### config.mk
export PLATFORM = asap7
export DESIGN_NAME = counter_bank
export DESIGN_NICKNAME = d
export VERILOG_FILES = /design/src/rtl/counter_pkg.sv /design/src/rtl/counter_chan.sv /design/src/rtl/counter_bank.sv
export SDC_FILE = /design/constraint.sdc
export NUM_CORES = 1
export LEC_CHECK = 0
export ABC_AREA = 1
export CORE_MARGIN = 1
export CORE_UTILIZATION = 35
export CORNER = TC
export DETAILED_ROUTE_END_ITERATION = 10
export DONT_BUFFER_PORTS = 1
export GPL_TIMING_DRIVEN = 0
export HOLD_SLACK_MARGIN = 6.0
export PLACE_DENSITY_LB_ADDON = 0.15
export SYNTH_ARGS = -nofsm -noshare
export SYNTH_HDL_FRONTEND = slang
export SYNTH_HIERARCHICAL = 1
export SYNTH_MINIMUM_KEEP_SIZE = 0
export SYNTH_SLANG_ARGS = --single-unit
### constraint.sdc
# times in ps, capacitances in fF
create_clock -name clk -period 500 [get_ports clk]
set_clock_uncertainty 15 [all_clocks]
set_input_delay 0 -clock clk [delete_from_list [all_inputs] [get_ports clk]]
set_output_delay 0 -clock clk [all_outputs]
set_load 3 [all_outputs]
### src/rtl/counter_pkg.sv
// counter_pkg: encodings and step classification shared by the counter bank.
//   dir_e   : count direction carried on up_dn (UP = 1, DOWN = 0)
//   mode_e  : terminal behaviour carried on sat_mode (SAT = 1, WRAP = 0)
//   step_e  : kind of update a channel performs on a given clock edge
//   classify: picks the step kind from the channel's control inputs
package counter_pkg;

  typedef enum logic {
    DOWN = 1'b0,
    UP   = 1'b1
  } dir_e;

  typedef enum logic {
    WRAP = 1'b0,
    SAT  = 1'b1
  } mode_e;

  typedef enum logic [2:0] {
    STEP_HOLD    = 3'd0,
    STEP_LOAD    = 3'd1,
    STEP_INC     = 3'd2,
    STEP_DEC     = 3'd3,
    STEP_TERM_UP = 3'd4,
    STEP_TERM_DN = 3'd5
  } step_e;

  // Load beats enable; an enabled step becomes a terminal event when the
  // count cannot move further in the requested direction.
  function automatic step_e classify(
    input logic load,
    input logic enab,
    input dir_e dir,
    input logic cnt_lt_mod,
    input logic cnt_zero
  );
    step_e kind;
    kind = STEP_HOLD;
    if (load) begin
      kind = STEP_LOAD;
    end else if (enab) begin
      if (dir == UP) begin
        kind = cnt_lt_mod ? STEP_INC : STEP_TERM_UP;
      end else begin
        kind = cnt_zero ? STEP_TERM_DN : STEP_DEC;
      end
    end
    return kind;
  endfunction

endpackage

### src/rtl/counter_chan.sv
// counter_chan: one up/down counter channel with wrap/saturate terminal
// handling, a one-cycle terminal-count pulse and a sticky overflow flag.
//   clk, rst_n      : clock, synchronous active-low reset
//   load, cnt_in    : load strobe and value (highest priority after reset)
//   enab, up_dn     : count enable and direction (1 = up)
//   sat_mode        : 1 = saturate at the terminal value, 0 = wrap
//   modulus         : terminal value for up counting, reload for down wrap
//   ovf_clr         : clears the sticky flag unless a terminal event sets it
//   cnt, tc, ovf    : registered count, terminal pulse, sticky flag
module counter_chan
  import counter_pkg::*;
#(
  parameter int WIDTH = 8
) (
  input  logic             clk,
  input  logic             rst_n,
  input  logic             load,
  input  logic             enab,
  input  logic             up_dn,
  input  logic             sat_mode,
  input  logic             ovf_clr,
  input  logic [WIDTH-1:0] cnt_in,
  input  logic [WIDTH-1:0] modulus,
  output logic [WIDTH-1:0] cnt,
  output logic             tc,
  output logic             ovf
);

  typedef struct packed {
    logic [WIDTH-1:0] cnt;
    logic             tc;
    logic             ovf;
  } chan_state_t;

  chan_state_t state_reg;
  chan_state_t state_next;

  // Entire next-state computation for one channel. Arithmetic stays in
  // WIDTH bits: an increment only happens below modulus and a decrement only
  // above zero, so neither can carry out.
  function automatic chan_state_t next_state(
    input chan_state_t      cur,
    input logic             ld,
    input logic             en,
    input dir_e             dir,
    input mode_e            mode,
    input logic             clr,
    input logic [WIDTH-1:0] ld_val,
    input logic [WIDTH-1:0] term_val
  );
    chan_state_t nxt;
    step_e       kind;
    logic        term;

    kind = classify(ld, en, dir, cur.cnt < term_val, cur.cnt == '0);
    nxt  = cur;
    term = 1'b0;

    case (kind)
      STEP_LOAD:    nxt.cnt = ld_val;
      STEP_INC:     nxt.cnt = cur.cnt + 1'b1;
      STEP_DEC:     nxt.cnt = cur.cnt - 1'b1;
      STEP_TERM_UP: begin
        term    = 1'b1;
        nxt.cnt = (mode == SAT) ? term_val : '0;
      end
      STEP_TERM_DN: begin
        term    = 1'b1;
        nxt.cnt = (mode == SAT) ? '0 : term_val;
      end
      default:      nxt.cnt = cur.cnt;
    endcase

    nxt.tc  = term;
    // A terminal event in the same cycle as a clear keeps the flag set.
    nxt.ovf = term | (cur.ovf & ~clr);
    return nxt;
  endfunction

  always_comb begin
    state_next = next_state(state_reg, load, enab, dir_e'(up_dn),
                            mode_e'(sat_mode), ovf_clr, cnt_in, modulus);
  end

  always_ff @(posedge clk) begin
    if (!rst_n) begin
      state_reg <= '0;
    end else begin
      state_reg <= state_next;
    end
  end

  assign cnt = state_reg.cnt;
  assign tc  = state_reg.tc;
  assign ovf = state_reg.ovf;

endmodule

### src/rtl/counter_bank.sv
// counter_bank: CHANNELS independent counter channels sharing one clock.
//   clk, rst_n : clock, synchronous active-low reset
//   load, enab, up_dn, sat_mode, ovf_clr : one control bit per channel
//   cnt_in, modulus : per-channel WIDTH-bit fields, channel i at [i*WIDTH +: WIDTH]
//   cnt_out    : registered counts, same packing
//   tc, ovf    : registered terminal pulse and sticky flag, one bit per channel
module counter_bank
  import counter_pkg::*;
#(
  parameter int WIDTH    = 8,
  parameter int CHANNELS = 4
) (
  input  logic                      clk,
  input  logic                      rst_n,
  input  logic [CHANNELS-1:0]       load,
  input  logic [CHANNELS-1:0]       enab,
  input  logic [CHANNELS-1:0]       up_dn,
  input  logic [CHANNELS-1:0]       sat_mode,
  input  logic [CHANNELS*WIDTH-1:0] cnt_in,
  input  logic [CHANNELS*WIDTH-1:0] modulus,
  input  logic [CHANNELS-1:0]       ovf_clr,
  output logic [CHANNELS*WIDTH-1:0] cnt_out,
  output logic [CHANNELS-1:0]       tc,
  output logic [CHANNELS-1:0]       ovf
);

  genvar gi;
  generate
    for (gi = 0; gi < CHANNELS; gi++) begin : g_chan
      counter_chan #(
        .WIDTH(WIDTH)
      ) u_chan (
        .clk      (clk),
        .rst_n    (rst_n),
        .load     (load[gi]),
        .enab     (enab[gi]),
        .up_dn    (up_dn[gi]),
        .sat_mode (sat_mode[gi]),
        .ovf_clr  (ovf_clr[gi]),
        .cnt_in   (cnt_in[gi*WIDTH +: WIDTH]),
        .modulus  (modulus[gi*WIDTH +: WIDTH]),
        .cnt      (cnt_out[gi*WIDTH +: WIDTH]),
        .tc       (tc[gi]),
        .ovf      (ovf[gi])
      );
    end
  endgenerate

endmodule

======== Yosys cells after proc, flatten, opt, wreduce, memory -nomap -nowiden ========
Cells that the tools add are included.
word-level totals
  memory bits (writable) .................. 0
  logic and storage cells ................. 104
  memories ................................ 0
  bits in registers ....................... 40
  memory bits (read-only) ................. 0
  latch bits .............................. 0
  input bits .............................. 86
cells by class
  magnitude comparators ................... 4
  reduce and logical (&&, ||, !) cells .... 12
  shift operators ......................... 0
  eq/ne operators ......................... 20
  $mul .................................... 0
  $add $sub $neg .......................... 8
  bitwise operators ....................... 12
  multiplexer cells ....................... 36
  div/mod/pow operators ................... 0
operator list
  kind                                                 count
  case mux 8 bit (5 select lines)                      4
  2-to-1 mux 8 bit                                     8
  2-to-1 mux 3 bit                                     20
  adder 8 x 1 -> 8 bit, second input constant          4
  zero test 8 bit                                      4
  less-than comparator 8 bit                           4
  subtractor 8 x 1 -> 8 bit, second input constant     4
  equality test 3 x 2 -> 1 bit, second input constant  8
  equality test 3 bit, second input constant           8
  nonzero test 5 bit                                   4
  equality test 3 x 1 -> 1 bit, second input constant  4
  OR reduction 2 bit                                   4
  bitwise AND 1 bit                                    4
  2-to-1 mux 1 bit                                     4
  inverter 1 bit                                       4
  bitwise OR 1 bit                                     4

======== Longest topological paths before layout ========
Gate-level depths: netlist of the first run.
  depth after elaboration ................. 9
  depth in mapped cells ................... 17
  depth with buffers taken out ............ 16

======== Hierarchy ========
Netlist of the first run, hierarchy kept.
modules (own cells, without submodules)
  module                               cells each  instances  area each (sq um)
  counter_chan (g_chan[1].u_chan ...)  162         3          18.415
  counter_chan (g_chan[0].u_chan)      152         1          17.817

======== Least setup slack after synthesis of the first run ========
Ideal clock, no wire load.
  kind .................................... register -> register
  start ................................... reg g_chan[1].u_chan.state_reg, in the netlist g_chan[1].u_chan/cnt[3]
  end ..................................... reg g_chan[1].u_chan.state_reg, in the netlist g_chan[1].u_chan/cnt[4]
  stages on the path, launching flop included .. 17
  data required time ...................... 463.7 ps
  period minus slack after synthesis ...... 412.6 ps
  buffers on the path ..................... 1
  slack ................................... 87.4 ps
  arrival ................................. 376.4 ps
  cell sequence ........................... DFFHQNx1 > AND2x4 > NAND2x2 > NOR2x1 > AND3x1 > AOI21x1 > NAND3x2 > BUFx12f > INVx1 > FAx1 > INVx1 > NAND2x1 > OAI21x1 > AND2x2 > OA21x2 > OAI21x1 > AOI21x1
between the ends
  longest elaborated chain between the ends .. 7
ends and longest elaborated chain
  item                                                                          RTL line                              text
  start: declaration                                                            counter_chan.sv:35                    chan_state_t state_reg;
  start signal: assignment                                                      counter_chan.sv:89                    state_reg <= state_next;
  less-than comparator 8 bit / zero test 8 bit (equally long branches)          counter_chan.sv:55                    kind = classify(ld, en, dir, cur.cnt < term_val, cur.cnt == '0);
  2-to-1 mux 3 bit (on tied branches)                                           counter_pkg.sv:42, counter_pkg.sv:44
  2-to-1 mux 3 bit                                                              counter_pkg.sv:41                     if (dir == UP) begin
  2-to-1 mux 3 bit                                                              counter_pkg.sv:40                     end else if (enab) begin
  2-to-1 mux 3 bit                                                              counter_pkg.sv:38                     if (load) begin
  equality test 3 bit (tied with other cells)                                   counter_chan.sv:59                    case (kind)
  case mux 8 bit (5 select lines) / nonzero test 5 bit (equally long branches)  n/a
Parallel ways exist; a longest one is shown, timed or not.
A chain may end at the register's enable or synchronous reset.

======== Worst setup path in the final report of the first run ========
  start ................................... reg g_chan[3].u_chan.state_reg, in the netlist g_chan[3].u_chan/cnt[7]
  end ..................................... reg g_chan[3].u_chan.state_reg, in the netlist g_chan[3].u_chan/cnt[4]
between the ends
  longest elaborated chain between the ends .. 7
ends and longest elaborated chain
  item                                                                          RTL line
  start: declaration                                                            counter_chan.sv:35
  start signal: assignment                                                      counter_chan.sv:89
  less-than comparator 8 bit / zero test 8 bit (equally long branches)          counter_chan.sv:55
  2-to-1 mux 3 bit (on tied branches)                                           counter_pkg.sv:42, counter_pkg.sv:44
  2-to-1 mux 3 bit (*)                                                          counter_pkg.sv:41
  2-to-1 mux 3 bit (*)                                                          counter_pkg.sv:40
  2-to-1 mux 3 bit (*)                                                          counter_pkg.sv:38
  equality test 3 bit (tied with other cells)                                   counter_chan.sv:59
  case mux 8 bit (5 select lines) / nonzero test 5 bit (equally long branches)  n/a
Mark *: on every way between the ends. The rest lies on a longest branch, timed or not.

==> results_dict.tcl, run 1 <==
set metrics [dict create \
    wirelength_mm 1.86 \
    gp_congestion 0.557 \
    p_int_uw 228 \
    routedWlPerCell_um 1.88 \
    cts_tree "built" \
    holdWs_ps 12.2 \
    pwr-share-comb 0.538 \
    grtUsagem2 0.174 \
    power_frac_clock 0.160 \
    netlist_top_cells_area "DFFHQNx1 (16%), AOI21x1 (9.3%), AO21x1 (7.2%), NOR2x1 (6.7%), XOR2x2 (5.9%)" \
    avgSynthCellArea_um2 0.115 \
    worst_pin_slew_ps 98.5 \
    min_from "cnt_in[12]" \
    seq_area_frac_synth 0.160 \
    dieHeight_um 16.4 \
    synthCells 638 \
    insertion_delay_ps 58 \
    r2r_start "g_chan[3].u_chan/cnt[7]" \
    area_growth_pct 29.0 \
    die_x_um 16.4 \
    regArea_um2 11.7 \
    synth.top_cell.area_share 0.160 \
    grt_first_pass_wirelength_mm 2.82 \
    critical_path_arrival_ps 512 \
    vias_per_cell 6.28 \
    gr-usage-m3 0.169 \
    grt_remaining_overflow 0 \
    ys_types 35 \
    grt_pass1_vias 5738 \
    timing.final.max_slew_violations 0 \
    period_share 0.953 \
    p_per_area_nw_per_um2 3920 \
    layout_common_cells "BUFx2 (246), INVx1 (96), AO21x1 (60)" \
    cts_sinks 40 \
    final_common_cell "BUFx2" \
    fmax_mhz 2100 \
    multiInputGateArea_um2 53.2 \
    cts-htree-levels 2 \
    p_seq_frac 0.303 \
    hpwl_mm 1.41 \
    start_util 0.354 \
    hold_end "g_chan[1].u_chan/cnt[4]" \
    placed_cell_area_um2 76.2 \
    worstRegToRegCells 18 \
    worstReg2RegEnd "g_chan[3].u_chan/cnt[4]" \
    synth_flop_cell "DFFHQNx1" \
    start_kind "flip-flop" \
    route.detailed.drc 0 \
    numCtsBuffers 5 \
    drt-pass1-iter-count 4 \
    syn_nets 728 \
    setup_viol 0 \
    outcome "completed" \
    fill_cells 1066 \
    maxSlewHeadroom 0.692 \
    fin_area_um2 94.2 \
    hold_class "input port to flip-flop" \
    coreArea_um2 206 \
    cts_setup_buffers 0 \
    hold_path_depth 7 \
    leakage_uw 0.0822 \
    final_util 0.457 \
    yosysTopAreaCell "DFFHQNx1" \
    fin_crit_ps 477 \
    grt_max_degree 25 \
    switchingPower_uw 142 \
    rows 53 \
    pre_cts_slack_ps 49.1 \
    drtAntennaViolNets 0 \
    syn_area_um2 73.1 \
    r2r_slack_ps 23 \
    fp.dieArea_um2 271 \
    cp.required_ps 535 \
    finalSetupTns_ps 0 \
    yosysWarnings 36 \
    clk_pin_slew_ps 26 \
    criticalPathCategory "flip-flop to flip-flop" \
    clockBufferDepth 2 \
    vias 6212 \
    clockRootBuffer "BUFx4" \
    async_reset_ff_frac 0 \
    ys_ff_latch 40 \
    crit_path_max_fanout 10 \
    rsz0062_at_grt "false" \
    busiest_layer "M2" \
    peakVddDrop_mv 1.23 \
    grt.total_usage 0.0817 \
    first_iter_violations 102 \
    ioPinCount 126 \
    grtUsagem4 0.0343 \
    maxCapViolCount 0 \
    diodes 0 \
    numPortBuffers 0 \
    drive_above_1_share 0.501 \
    report.final.hold_viol_count 0 \
    end_kind "flip-flop" \
    p_sw_frac 0.384 \
    finalWorstSetupSlack_ps 23.4 \
    fin_nets 972 \
]
-- final cells by class --
class | count | area share
repair buffers | 237 | 0.183
plain buffers | 23 | 0.0326
inverters | 110 | 0.0538
well taps | 106 | 0.0328
flip-flops and latches | 40 | 0.124
multi-input cells | 465 | 0.565
clock buffers | 8 | 0.00820
-- how the worst max path moves through the flow --
stage	from	to	slack (ps)	cells past startpoint
floorplan	g_chan[1].u_chan/cnt[3]	g_chan[1].u_chan/cnt[4]	87	16
global placement	g_chan[3].u_chan/cnt[3]	g_chan[3].u_chan/cnt[4]	48	17
detailed placement	g_chan[3].u_chan/cnt[3]	g_chan[3].u_chan/cnt[4]	49	17
CTS	g_chan[2].u_chan/cnt[3]	g_chan[2].u_chan/cnt[4]	18	19
global route	g_chan[3].u_chan/cnt[7]	g_chan[3].u_chan/cnt[4]	2	18
finish	g_chan[3].u_chan/cnt[7]	g_chan[3].u_chan/cnt[4]	23	18
-- synthesized netlist by cell type, drive strengths merged, types with 5 or more instances --
cell,instances
INV,110
NOR2,62
AO21,60
AOI21,58
AND2,52
NAND2,45
DFFHQN,40
OAI21,30
XOR2,28
XNOR2,25
OA21,24
BUF,23
OR2,16
AOI221,14
AND3,11
OR3,6
AO22,5
OA211,5
-- what timing repair did --
item	in CTS	in global routing
hold buffers	151	86
endpoints found under the hold margin	40	31
gates resized for setup	0	3
setup endpoints to repair	0	3
-- registers in the layout (all words and copies together), names as in the netlist --
name               cells
g_chan.u_chan/ovf      4
g_chan.u_chan/tc       4
g_chan.u_chan/cnt     32
-- layer usage --
layer / share of wire / vias to the layer above / wire length, um
M7: 0 / - / 0
M6: 0 / 0 / 0
M5: 0.043 / 0 / 79
M4: 0.091 / 81 / 170
M3: 0.49 / 279 / 906
M2: 0.38 / 3328 / 702
M1: - / 2524 / -
-- cells by family (layout without fill, tap and decap cells) --
| family | after synthesis | count (layout) | share of synthesized area |
|---|---|---|---|
| flip-flops | 40 | 40 | 0.160 |
| AND/OR/NAND/NOR | 201 | 201 | 0.275 |
| XOR/XNOR | 53 | 53 | 0.120 |
| AO/OA/AOI/OAI | 207 | 207 | 0.323 |
| buffers and inverters | 133 | 378 | 0.112 |
| adder cells (fa/ha/maj) | 4 | 4 | 0.0112 |
-- critical path, cell delays in order, from the launching register on --
cell      delay, ps
DFFHQNx1         80
XNOR2x1          34
NOR2x1           21
NAND2x1          19
OAI21x1          13
AOI21x1          26
NAND3x2          21
BUFx12f          25
INVx1            23
FAx1             24
INVx1            21
NAND2x1          18
OAI21x1          19
AND2x2           23
OA21x2           22
OAI21x1          10
BUFx2            20
AOI21x1          11
BUFx2            22
-- per-stage QoR --
step | cells | power, uW
floorplan | 638 | 258
global placement | 744 | 270
detailed placement | 744 | 271
CTS | 903 | 357
global route | 989 | 385
finish | 989 | 370
-- power by group through the flow --
stage               Clock (uW)  Sequential, uW  Combinational [uW]
floorplan                    0             114                 144
global placement             0             116                 155
finish                    59.1             112                 199
detailed placement           0             116                 156
global route              65.3             112                 208
CTS                       61.5             112                 184
(Power assumes the default switching activity.)
==> run 2: changes to the inputs <==
--- a/config.mk
+++ b/config.mk
@@ -5,7 +5,7 @@
 export SDC_FILE = /design/constraint.sdc
 export NUM_CORES = 1
 export LEC_CHECK = 0
-export ABC_AREA = 1
+export ABC_CLOCK_PERIOD_IN_PS = 500
 export CORE_MARGIN = 1
 export CORE_UTILIZATION = 35
 export CORNER = TC
==> results_dict.tcl, run 2 <==
set metrics [dict create \
    outcome "completed" \
    avgSynthCellArea_um2 0.121 \
    grt.total_usage 0.0895 \
    grt_first_pass_wirelength_mm 2.64 \
    r2r_slack_ps 37 \
    first_iter_violations 167 \
    wirelength_mm 1.75 \
    worstReg2RegEnd "g_chan[0].u_chan/cnt[4]" \
    route.detailed.drc 0 \
    layout_common_cells "BUFx2 (220), INVx1 (68), DFFHQNx1 (40)" \
    area_growth_pct 31.0 \
    critical_path_arrival_ps 497 \
    dieHeight_um 15.2 \
    cts_setup_buffers 0 \
    start_kind "flip-flop" \
    finalSetupTns_ps 0 \
    diodes 0 \
    final_cells 815 \
    dpl.cell_count 599 \
    crit_end "g_chan[0].u_chan/cnt[4]" \
    peakVddDrop_mv 1.16 \
    ys_ff_latch 40 \
    synth_most_common_cell "INVx1" \
    fin_nets 809 \
    seq_area_frac_synth 0.192 \
    maxSlewHeadroom 0.745 \
    rsz0062_at_grt "false" \
    fin_crit_ps 463 \
    clockBufferDepth 2 \
    setup_viol 0 \
    synthCells 503 \
    p_sw_frac 0.341 \
    grt_max_degree 12 \
    numPortBuffers 0 \
    netlist_top_cells_area "DFFHQNx1 (19%), XNOR2x2 (7.9%), AO221x1 (6.3%), XNOR2x1 (5.2%), OA211x2 (5.2%)" \
    pre_cts_slack_ps 84.8 \
    m2Wirelength_um 647 \
    drive_above_1_share 0.574 \
    cts-htree-levels 2 \
    grt_remaining_overflow 0 \
    crit_path_max_fanout 8 \
    p_per_area_nw_per_um2 4080 \
    die_x_um 15.2 \
    async_reset_ff_frac 0 \
    r2r_start "g_chan[0].u_chan/cnt[1]" \
    p_int_uw 213 \
    clockRootBuffer "BUFx4" \
    power_frac_clock 0.182 \
    timing.final.max_slew_violations 0 \
    insertion_delay_ps 58 \
    dr_wl_m4_um 182 \
    m3_length_um 850 \
    switchingPower_uw 110 \
    pwr-share-comb 0.480 \
    leakage_uw 0.0700 \
    cts_sinks 40 \
    grt_pass1_vias 5205 \
    rows 48 \
    ioPinCount 126 \
    end_kind "flip-flop" \
    vias 5802 \
    fill_cells 909 \
    cts_tree "built" \
    synth_flop_cell "DFFHQNx1" \
    syn_nets 593 \
    fp.dieArea_um2 230 \
    period_share 0.925 \
    fmax_mhz 2160 \
    clk_pin_slew_ps 24 \
    gp_congestion 0.557 \
    report.final.hold_viol_count 0 \
    finalWorstSetupSlack_ps 37.3 \
    worstSetupStartpoint "g_chan[0].u_chan/cnt[1]" \
    numCtsBuffers 5 \
    routedWlPerCell_um 2.15 \
    hpwl_mm 1.29 \
    yosysTopAreaCell "DFFHQNx1" \
    largest_reg_flops 32 \
    holdWs_ps 9.69 \
    worst_pin_slew_ps 81.5 \
    criticalPathCategory "flip-flop to flip-flop" \
    final_common_cell "BUFx2" \
    start_util 0.356 \
    ys_types 40 \
    worstRegToRegCells 12 \
    hold_class "input port to flip-flop" \
    synthTopCellsByCount "INVx1 (68), DFFHQNx1 (40), XNOR2x2 (30)" \
    syn_area_um2 60.6 \
    synth.top_cell.area_share 0.192 \
    p_seq_frac 0.338 \
    vias_per_cell 7.12 \
    yosysWarnings 36 \
    drt-pass1-iter-count 4 \
    coreArea_um2 170 \
    cp.required_ps 534 \
    maxCapViolCount 0 \
    drtAntennaViolNets 0 \
]
## run 2: metal layers
| metal | global-route usage | vias up | part of all wire |
|---|---|---|---|
| M7 | 0 | - | 0 |
| M6 | 0 | 0 | 0 |
| M5 | 0.0244 | 0 | 0.041 |
| M4 | 0.0374 | 72 | 0.10 |
| M3 | 0.184 | 366 | 0.49 |
| M2 | 0.188 | 3131 | 0.37 |
| M1 | - | 2233 | - |
## run 2: worst min-delay path by stage
stage / slack, ps / endpoint / start / depth (start not counted)
floorplan: -11 / g_chan[0].u_chan/tc / rst_n / 1
CTS: -38 / g_chan[3].u_chan/cnt[7] / modulus[31] / 3
detailed placement: -8 / g_chan[0].u_chan/tc / rst_n / 1
global route: 6 / g_chan[0].u_chan/cnt[5] / modulus[5] / 5
global placement: -8 / g_chan[0].u_chan/tc / rst_n / 1
finish: 10 / g_chan[0].u_chan/cnt[7] / modulus[7] / 6
## run 2: repair_timing
item,CTS,global route
hold buffers,122,87
resized for setup,0,0
hold endpoints to repair,40,34
## run 2: power by group through the flow
stage	clock network [uW]	logic (uW)	registers, uW
6_report	58.9	155	110
5_1_grt	63.6	162	110
4_1_cts	60.9	140	109
3_5_place_dp	0	121	113
3_3_place_gp	0	121	113
2_1_floorplan	0	110	112
## run 2: logic make-up (layout without fill, tap and decap cells)
| group | Yosys count | after routing | synth area share |
|---|---|---|---|
| DFF | 40 | 40 | 0.192 |
| buffers and inverters | 95 | 311 | 0.0883 |
| adders and majority gates | 12 | 12 | 0.0308 |
| and+or+nand+nor | 159 | 159 | 0.262 |
| xor gates and xnor gates | 48 | 48 | 0.131 |
| AOI/OAI and AO/OA | 149 | 149 | 0.295 |
## run 2: final cells by class
class	instances	area (um2)	share of cell area
well taps	96	2.80	0.0353
flip-flops and latches	40	11.7	0.147
clock buffers	7	0.744	0.00936
multi-input cells	368	43.6	0.549
repair buffers	209	15.2	0.192
plain buffers	27	2.38	0.0299
inverters	68	2.97	0.0375
## run 2: metrics by stage
step                      utilization  instance area (um2)  power [uW]
after floorplan                     -                 60.6         222
final                           0.467                 79.4         324
after global routing            0.467                 79.4         336
after detailed placement        0.373                 63.4         235
after global placement          0.373                 63.4         234
after CTS                       0.430                 73.1         311
## run 2: critical path, stage by stage, from the launching register on
cell,delay [ps]
DFFHQNx1,80
AND4x1,45
AND5x2,51
NOR2x2,24
FAx1,47
NOR2x1,23
AO32x1,36
XNOR2x2,30
AO221x1,25
BUFx2,19
AND3x1,23
BUFx2,17
BUFx2,16
==> run 3: changes to the inputs <==
--- a/config.mk
+++ b/config.mk
@@ -9,6 +9,7 @@
 export CORE_MARGIN = 1
 export CORE_UTILIZATION = 35
 export CORNER = TC
+export CTS_BUF_LIST = BUFx16f_ASAP7_75t_R
 export DETAILED_ROUTE_END_ITERATION = 10
 export DONT_BUFFER_PORTS = 1
 export GPL_TIMING_DRIVEN = 0
==> results_dict.tcl, run 3 (same netlist as run 2, synthesis figures left out) <==
set metrics [dict create \
    outcome "completed" \
    routedWlPerCell_um 2.27 \
    grt_pass1_vias 5204 \
    area_growth_pct 24.3 \
    layout_common_cells "BUFx2 (151), INVx1 (68), DFFHQNx1 (40)" \
    finalSetupTns_ps 0 \
    setup_viol 0 \
    leakage_uw 0.0659 \
    first_iter_violations 153 \
    peakVddDrop_mv 1.71 \
    p_sw_frac 0.316 \
    rows 48 \
    cp.required_ps 516 \
    report.power.total_uw 366 \
    vias_per_cell 7.40 \
    p_seq_frac 0.303 \
    clockBufferDepth 2 \
    report.final.hold_viol_count 0 \
    grt_first_pass_wirelength_mm 2.63 \
    switchingPower_uw 116 \
    rsz0062_at_grt "false" \
    slowest_stage "DFFHQNx1" \
    insertion_delay_ps 41 \
    vias 5523 \
    timing.final.max_slew_violations 0 \
    coreArea_um2 170 \
    p_per_area_nw_per_um2 4860 \
    m2Wirelength_um 631 \
    gp_congestion 0.557 \
    drtAntennaViolNets 0 \
    fin_nets 740 \
    wirelength_mm 1.70 \
    cts_setup_buffers 0 \
    fin_crit_ps 443 \
    worst_pin_slew_ps 83.6 \
    criticalPathCategory "flip-flop to flip-flop" \
    grt.total_usage 0.0894 \
    fmax_mhz 2260 \
    fp.dieArea_um2 230 \
    path_cells "AND4x1 > AND5x2 > NOR2x2 > FAx1 > NOR2x1 > AO32x1 > XNOR2x2 > AO221x1 > BUFx2 > AND3x1 > BUFx2" \
    diodes 0 \
    pwr-share-comb 0.391 \
    grt_max_degree 12 \
    drt-pass1-iter-count 4 \
    cts_sinks 40 \
    ctsHoldBuffers 122 \
    cts-htree-levels 2 \
    period_share 0.887 \
    start_kind "flip-flop" \
    cp_common_cell "BUFx2" \
    power_frac_clock 0.305 \
    m3_length_um 806 \
    critical_path_arrival_ps 459 \
    route.detailed.drc 0 \
    dieHeight_um 15.2 \
    p_int_uw 251 \
    final_common_cell "BUFx2" \
    ctsResizeCount 0 \
    clockRootBuffer "BUFx16f" \
    ioPinCount 126 \
    largest_reg_flops 32 \
    numPortBuffers 0 \
    die_x_um 15.2 \
    numCtsBuffers 5 \
    finalWorstSetupSlack_ps 56.6 \
    start_util 0.356 \
    crit_path_max_fanout 8 \
    dr_wl_m4_um 183 \
    critical-path-top-delay-family "simple AND/OR/NAND/NOR gates" \
    cp_slowest_stage_delay_ps 76 \
    cts_tree "built" \
    grt_remaining_overflow 0 \
    maxCapViolCount 0 \
    end_kind "flip-flop" \
    cp_num_buf_inv 2 \
    clk_pin_slew_ps 11 \
    hold_class "input port to flip-flop" \
    drive_above_1_share 0.529 \
    pre_cts_slack_ps 84.8 \
    maxSlewHeadroom 0.739 \
    hpwl_mm 1.29 \
]
==> run 3: changes by cell type in the layout (fill, tap and decap cells not counted) <==
cell and delta:
BUFx16f +5, BUFx2 -69, BUFx4 -5, BUFx4f -2
INVx2 +2
==> run 3: routing by layer <==
metal | up-vias | track usage | share of wire
M1 | 2096 | - | -
M2 | 2989 | 0.191 | 0.37
M3 | 366 | 0.182 | 0.47
M4 | 72 | 0.0340 | 0.11
M5 | 0 | 0.0273 | 0.045
M6 | 0 | 0 | 0
M7 | - | 0 | 0
==> run 3: final cells by class <==
cell class                      count  area [um2]
Sequential cell                    40        11.7
Tap cell                           96        2.80
Inverter                           68        2.97
Buffer                             27        2.38
Fill cell                         878        94.7
Clock inverter                      2       0.117
Timing Repair Buffer              140        10.2
Clock buffer                        5        1.60
Multi-Input combinational cell    368        43.6
==> run 3: final timing paths <==
path | slack (ps) | cells past startpoint | end | start
setup reg to reg | 57 | 11 | g_chan[0].u_chan/cnt[4] | g_chan[0].u_chan/cnt[1]
hold / removal | 6 | 5 | g_chan[0].u_chan/ovf | ovf_clr[0]
hold reg to reg | 84 | 3 | g_chan[3].u_chan/ovf | g_chan[3].u_chan/ovf
setup / recovery | 57 | 11 | g_chan[0].u_chan/cnt[4] | g_chan[0].u_chan/cnt[1]
==> run 3: worst min-delay path: cells and delay by family <==
kind	cells	cell delay [ps]
buffers and inverters	3	48
AND/OR/NAND/NOR	1	8
AO/OA/AOI/OAI	1	18
==> run 3: through the flow <==
stage,cell area [um2],hold slack (ps),std cells,utilization
global route,75.3,6.53,746,0.443
detailed placement,63.4,-8.43,599,0.373
finish,75.3,5.69,746,0.443
global placement,63.4,-8.45,599,0.373
CTS,74.0,-12.9,728,0.435
floorplan,60.6,-10.9,503,-
==> run 3: power by group through the flow <==
| stage | logic [uW] | registers, uW | clock network [uW] |
|---|---|---|---|
| after floorplan | 110 | 112 | 0 |
| after detailed placement | 121 | 113 | 0 |
| final | 143 | 111 | 112 |
| after global placement | 121 | 113 | 0 |
| after CTS | 140 | 111 | 113 |
| after global routing | 150 | 112 | 116 |
